File: src/rtl/seq_detect_pkg.sv
// seq_detect_pkg
// Shared helpers for the serial pattern detector:
//   clog2        - ceiling log2, used to size registers
//   state_width  - width of the "bits matched so far" state for a pattern
//   kmp_next     - next-state entry (pattern, width, overlap, s, b), evaluated
//                  only with constant arguments so the whole transition table
//                  folds away at elaboration
//   step_e       - classification of what the FSM does at a sampling edge
package seq_detect_pkg;

  localparam int MAX_PAT_W = 16;

  typedef enum logic [1:0] {
    STEP_HOLD,
    STEP_ADVANCE,
    STEP_FALLBACK,
    STEP_COMPLETE
  } step_e;

  // Ceiling log2 with clog2(1) == 0.
  function automatic int clog2(input int n);
    int r;
    int v;
    r = 0;
    v = 1;
    while (v < n) begin
      v = v * 2;
      r = r + 1;
    end
    return r;
  endfunction

  // State counts 0..pat_w-1, sized from pat_w+1 so pat_w=1 still gets one bit.
  function automatic int state_width(input int pat_w);
    return clog2(pat_w + 1);
  endfunction

  // Bit i of a pattern word, done with a shift so the index can be an int.
  function automatic logic pat_bit(input logic [MAX_PAT_W-1:0] p, input int i);
    logic [MAX_PAT_W-1:0] t;
    t = p >> i;
    return t[0];
  endfunction

  // Pattern position p (0 = first bit received) lives at bit pat_w-1-p.
  // On a matching bit the state advances; on completion it drops to the
  // longest proper border (overlap) or to 0. On a mismatch it drops to the
  // longest prefix that is a suffix of the received text (matched prefix + b).
  function automatic int kmp_next(input logic [MAX_PAT_W-1:0] pattern,
                                  input int pat_w, input bit overlap,
                                  input int s, input logic b);
    int result;
    bit found;
    bit ok;
    logic seq_bit;
    result = 0;
    found = 1'b0;
    if (b == pat_bit(pattern, pat_w - 1 - s)) begin
      if (s + 1 < pat_w) begin
        result = s + 1;
      end else if (overlap) begin
        for (int k = pat_w - 1; k >= 1; k--) begin
          if (!found) begin
            ok = 1'b1;
            for (int j = 0; j < k; j++) begin
              if (pat_bit(pattern, k - 1 - j) != pat_bit(pattern, pat_w - 1 - j)) begin
                ok = 1'b0;
              end
            end
            if (ok) begin
              result = k;
              found = 1'b1;
            end
          end
        end
      end
    end else begin
      for (int k = s; k >= 1; k--) begin
        if (!found) begin
          ok = 1'b1;
          for (int j = 0; j < k; j++) begin
            seq_bit = (s + 1 - k + j == s) ? b
                    : pat_bit(pattern, pat_w - 1 - (s + 1 - k + j));
            if (seq_bit != pat_bit(pattern, pat_w - 1 - j)) begin
              ok = 1'b0;
            end
          end
          if (ok) begin
            result = k;
            found = 1'b1;
          end
        end
      end
    end
    return result;
  endfunction

endpackage

File: src/rtl/seq_detect_fsm_sat_counter.sv
// sat_counter
// Saturating up-counter for detector hits; sticks at all-ones, never wraps.
// Ports:
//   CLK   - rising-edge clock
//   RST   - synchronous active-high reset, clears the count
//   inc   - add one at this edge (ignored once saturated)
//   count - current count, CNT_W bits
module sat_counter #(
  parameter int CNT_W = 8
) (
  input  logic             CLK,
  input  logic             RST,
  input  logic             inc,
  output logic [CNT_W-1:0] count
);

  // Count up on inc, hold once every bit is set; reset wins over inc.
  always_ff @(posedge CLK) begin
    if (RST) begin
      count <= '0;
    end else if (inc && (count != '1)) begin
      count <= count + CNT_W'(1);
    end
  end

endmodule

File: src/rtl/seq_detect_fsm.sv
// seq_detect_fsm
// Serial detector for a PAT_W-bit pattern on y, first bit = PATTERN[PAT_W-1].
// The transition table is built at elaboration from kmp_next, so the runtime
// logic is just a per-state mux plus the state and match registers.
// Optional hit counter is built only when SEQ_DETECT_CNT_EN is defined;
// otherwise hit_count is tied to 0 and the port list stays the same.
// Ports:
//   CLK       - rising-edge clock
//   RST       - synchronous active-high reset (overrides en)
//   en        - sample y at this edge when 1, hold everything when 0
//   y         - serial data bit
//   match     - one-cycle pulse, pattern completed at the last sampling edge
//   state     - number of pattern bits currently matched (0..PAT_W-1)
//   hit_count - saturating number of matches (0 when counter not built)
module seq_detect_fsm
  import seq_detect_pkg::*;
#(
  parameter int               PAT_W   = 4,
  parameter logic [PAT_W-1:0] PATTERN = 4'b1011,
  parameter int               OVERLAP = 1,
  parameter int               CNT_W   = 8,
  localparam int              SW      = state_width(PAT_W)
) (
  input  logic             CLK,
  input  logic             RST,
  input  logic             en,
  input  logic             y,
  output logic             match,
  output logic [SW-1:0]    state,
  output logic [CNT_W-1:0] hit_count
);

  logic [SW-1:0]    next_on0 [PAT_W];
  logic [SW-1:0]    next_on1 [PAT_W];
  logic [PAT_W-1:0] exp_bit;
  logic [SW-1:0]    state_next;
  logic             match_next;
  step_e            step;

  // One table entry per state for each value of y, plus the bit expected in
  // that state; all are elaboration-time constants.
  for (genvar i = 0; i < PAT_W; i++) begin : g_table
    localparam int N0 = kmp_next(16'(PATTERN), PAT_W, OVERLAP != 0, i, 1'b0);
    localparam int N1 = kmp_next(16'(PATTERN), PAT_W, OVERLAP != 0, i, 1'b1);
    assign next_on0[i] = SW'(N0);
    assign next_on1[i] = SW'(N1);
    assign exp_bit[i]  = PATTERN[PAT_W-1-i];
  end

  // Look up the current state's row: a matching bit in the last state is a
  // completion, any other matching bit advances, a mismatch falls back.
  // The table already holds the post-completion state for both modes.
  always_comb begin
    state_next = state;
    step       = STEP_HOLD;
    if (en) begin
      for (int i = 0; i < PAT_W; i++) begin
        if (state == SW'(i)) begin
          if (y == exp_bit[i]) begin
            step = (i == PAT_W - 1) ? STEP_COMPLETE : STEP_ADVANCE;
          end else begin
            step = STEP_FALLBACK;
          end
          state_next = y ? next_on1[i] : next_on0[i];
        end
      end
    end
    match_next = (step == STEP_COMPLETE);
  end

  // State and match registers; a reset discards any partial match.
  always_ff @(posedge CLK) begin
    if (RST) begin
      state <= '0;
      match <= 1'b0;
    end else begin
      state <= state_next;
      match <= match_next;
    end
  end

`ifdef SEQ_DETECT_CNT_EN
  sat_counter #(
    .CNT_W(CNT_W)
  ) u_hits (
    .CLK  (CLK),
    .RST  (RST),
    .inc  (match_next),
    .count(hit_count)
  );
`else
  assign hit_count = '0;
`endif

endmodule

File: config.mk
export PLATFORM = asap7
export DESIGN_NAME = seq_detect_fsm
export DESIGN_NICKNAME = d
export VERILOG_FILES = /design/src/rtl/seq_detect_pkg.sv /design/src/rtl/seq_detect_fsm_sat_counter.sv /design/src/rtl/seq_detect_fsm.sv
export SDC_FILE = /design/constraint.sdc
export NUM_CORES = 1
export LEC_CHECK = 0
export ABC_AREA = 1
export BUFFER_PORTS_ARGS = -buffer_cell BUFx4_ASAP7_75t_R
export CAP_MARGIN = 15
export CORE_AREA = 1 1 5.1 5.3
export CORNER = WC
export DETAILED_ROUTE_END_ITERATION = 12
export DIE_AREA = 0 0 6.1 6.3
export GPL_TIMING_DRIVEN = 1
export SLEW_MARGIN = 20
export SYNTH_ARGS = -nofsm -noshare
export SYNTH_HDL_FRONTEND = slang
export SYNTH_HIERARCHICAL = 1
export SYNTH_MINIMUM_KEEP_SIZE = 0
export SYNTH_SLANG_ARGS = --single-unit
File: constraint.sdc
# times in ps, capacitances in fF
create_clock -name CLK -period 360 [get_ports CLK]
set_clock_uncertainty 15 [all_clocks]
set_input_delay 54 -clock CLK [delete_from_list [all_inputs] [get_ports CLK]]
set_output_delay 54 -clock CLK [all_outputs]
set_load 10 [all_outputs]
==> flow_metrics.tcl <==
set metrics [dict create \
    synth_seq_cells 3 \
    dr.pass1.iters 2 \
    cts_hold_buf 0 \
    layout_min_cycle_time_ps 303 \
    setup-tns-final_ps 0 \
    yosysTopAreaCell "DFFHQNx1" \
    cts_buffers 3 \
    start_util_pct 18.7 \
    fin_crit_sh_pct 84.1 \
    worst_slew_pin_slew_ps 76.8 \
    clock.fmax_ghz 3.30 \
    synthDistinctLibCells 13 \
    root_buffer "BUFx2" \
    max_stage_delay_ps 102 \
    die_h_um 6.30 \
    grt_max_degree 4 \
    cp-end-kind "output port" \
    dominantRegCellSynth "DFFHQNx1" \
    drc 0 \
    grt_use_total_pct 2.09 \
    via_per_inst 2.88 \
    grt_pass1_vias 212 \
    cts-resized-gates 0 \
    peakVddDrop_uv 1090 \
    grt_pass1_wl_um 86 \
    m3_usage_pct 2.52 \
    synth_warnings 32 \
    m4_usage_pct 4.13 \
    ys_seq_area_share_pct 28.6 \
    synth_commonest_cells "BUFx2, INVx1, DFFHQNx1, NOR2x1, NOR2x2" \
    cap_violations 0 \
    synth_top_area_share_pct 28.6 \
    clock_latency_ps 51 \
    ios 16 \
    syn2layout_area_growth_pct 48.1 \
    vias 196 \
    min_from "RST" \
    num_rows 15 \
    path_cells "INVx4 > BUFx4" \
    crit_required_ps 291 \
    cts_num_sinks 3 \
    place_congestion 0.457 \
    m2_usage_pct 2.75 \
    routedWlPerCell_um 0.750 \
    timing.critical_path.buf_inv 2 \
    syn_inst 29 \
    crit_family "flip-flops" \
    crit_type "reg -> out" \
    power_density_nw_per_um2 7040 \
    hold_viol_final 0 \
    drt_iter0_drc 1 \
    outcome "completed" \
    postSynthAreaPerCell_um2 0.106 \
    start_kind "register" \
    total_power_w 0.0000319 \
    globalRouteOverflowTotal 0 \
    drive_gt1_share_pct 39.5 \
    place_area_um2 4.24 \
    die-area_um2 38.4 \
    synth.area.top_cells "DFFHQNx1, BUFx2, NOR2x2, NOR2x1, AOI211x1" \
    arrival_ps 234 \
    synth.most_common_cell "BUFx2" \
    startpoint "state[0]" \
    diodes 0 \
    fp.coreArea_um2 16.4 \
    min_path_type "in -> reg" \
    r2r_start "state[0]" \
    cts_setup_buffers 0 \
    cp_slowest_cell "DFFHQNx1" \
    ant_nets 0 \
    die_width_um 6.10 \
    dp_hpwl_um 46.1 \
    cts_buffer_depth 2 \
    final_area_um2 4.53 \
    nets 43 \
    cts-htree-levels 1 \
    leakage_nw 45.2 \
    gr-max-usage-layer "M4" \
    cp_max_fo 3 \
    cts_tree "done" \
    io_buffers 6 \
    clk_pin_slew_ps 16 \
    maxSlewHeadroom_pct 76.0 \
    drv_slew 0 \
    nFillCells 83 \
    finalSetupViolCount 0 \
    syn_area_um2 3.06 \
    async_flop_share_pct 0 \
    routed_wl_um 51 \
    rsz0062_at_grt "no" \
]
## metal layers
metal	wire [um]	up-vias
M1	-	84
M2	13	82
M3	18	22
M4	14	8
M5	5	0
M6	0	0
M7	0	-
## layout by cell type (no fill, tap or decap)
cell type	Yosys	layout
INVx4	1	1
TIELOx1	1	9
AOI21x1	1	1
DFFHQNx1	3	3
BUFx2	9	4
NOR2x2	2	2
OAI21x1	1	1
AND3x2	1	1
NAND2x1	1	1
INVx3	1	1
INVx1	4	4
AOI211x1	1	1
NOR2x1	3	3
BUFx4	0	6
## stage by stage
stage / cells / hold slack (ps) / util (%) / setup WS (ps)
finish: 68 / 11.5 / 27.6 / 57.2
global route: 68 / 11.3 / 27.6 / 49.2
CTS: 68 / 11.3 / 27.6 / 55.4
detailed placement: 64 / 67.4 / 25.9 / 114
global placement: 64 / 67.3 / 25.9 / 113
floorplan: 37 / 32.0 / - / 112
## kinds of logic after synthesis
| family | Yosys count | share of synthesized area (%) |
|---|---|---|
| other | 1 | 1.43 |
| AO/OA/AOI/OAI | 3 | 13.3 |
| buffers and inverters | 15 | 32.4 |
| flip-flops | 3 | 28.6 |
| AND/OR/NAND/NOR | 7 | 24.3 |
## report_power, final
group | internal [W] | leakage [nW] | switching, W | total, W
combinational | 0.00000196 | 33.3 | 0.00000826 | 0.0000103
sequential | 0.00000826 | 8.09 | 0.000000498 | 0.00000876
clock | 0.00000862 | 3.77 | 0.00000426 | 0.0000129
total | 0.0000188 | 45.2 | 0.0000130 | 0.0000319
## worst paths after layout
| check | to | slack, ps | cells after the start |
|---|---|---|---|
| max | state[0] | 57 | 2 |
| min | state[0] | 12 | 2 |
| max reg2reg | state[1] | 137 | 4 |
| min reg2reg | state[0] | 97 | 1 |
## worst reg2reg max path, stage delays in order, from the launching register on
cell      delay [ps]
DFFHQNx1         102
INVx4             22
AOI21x1           22
NOR2x1            27
NOR2x2            15
## area by class of cell
| class | instances | area, um^2 | share of cell area [%] |
|---|---|---|---|
| multi-input combinational | 10 | 1.15 | 25.4 |
| inverter | 6 | 0.335 | 7.40 |
| timing repair buffer | 6 | 0.612 | 13.5 |
| sequential | 3 | 0.875 | 19.3 |
| clock buffer | 4 | 0.292 | 6.43 |
| tie | 9 | 0.394 | 8.68 |
| tap | 30 | 0.875 | 19.3 |
## sequential cells by signal, summed over array words and instances, names as in the netlist
signal	flops
match	1
state	2
(Power assumes the default switching activity.)
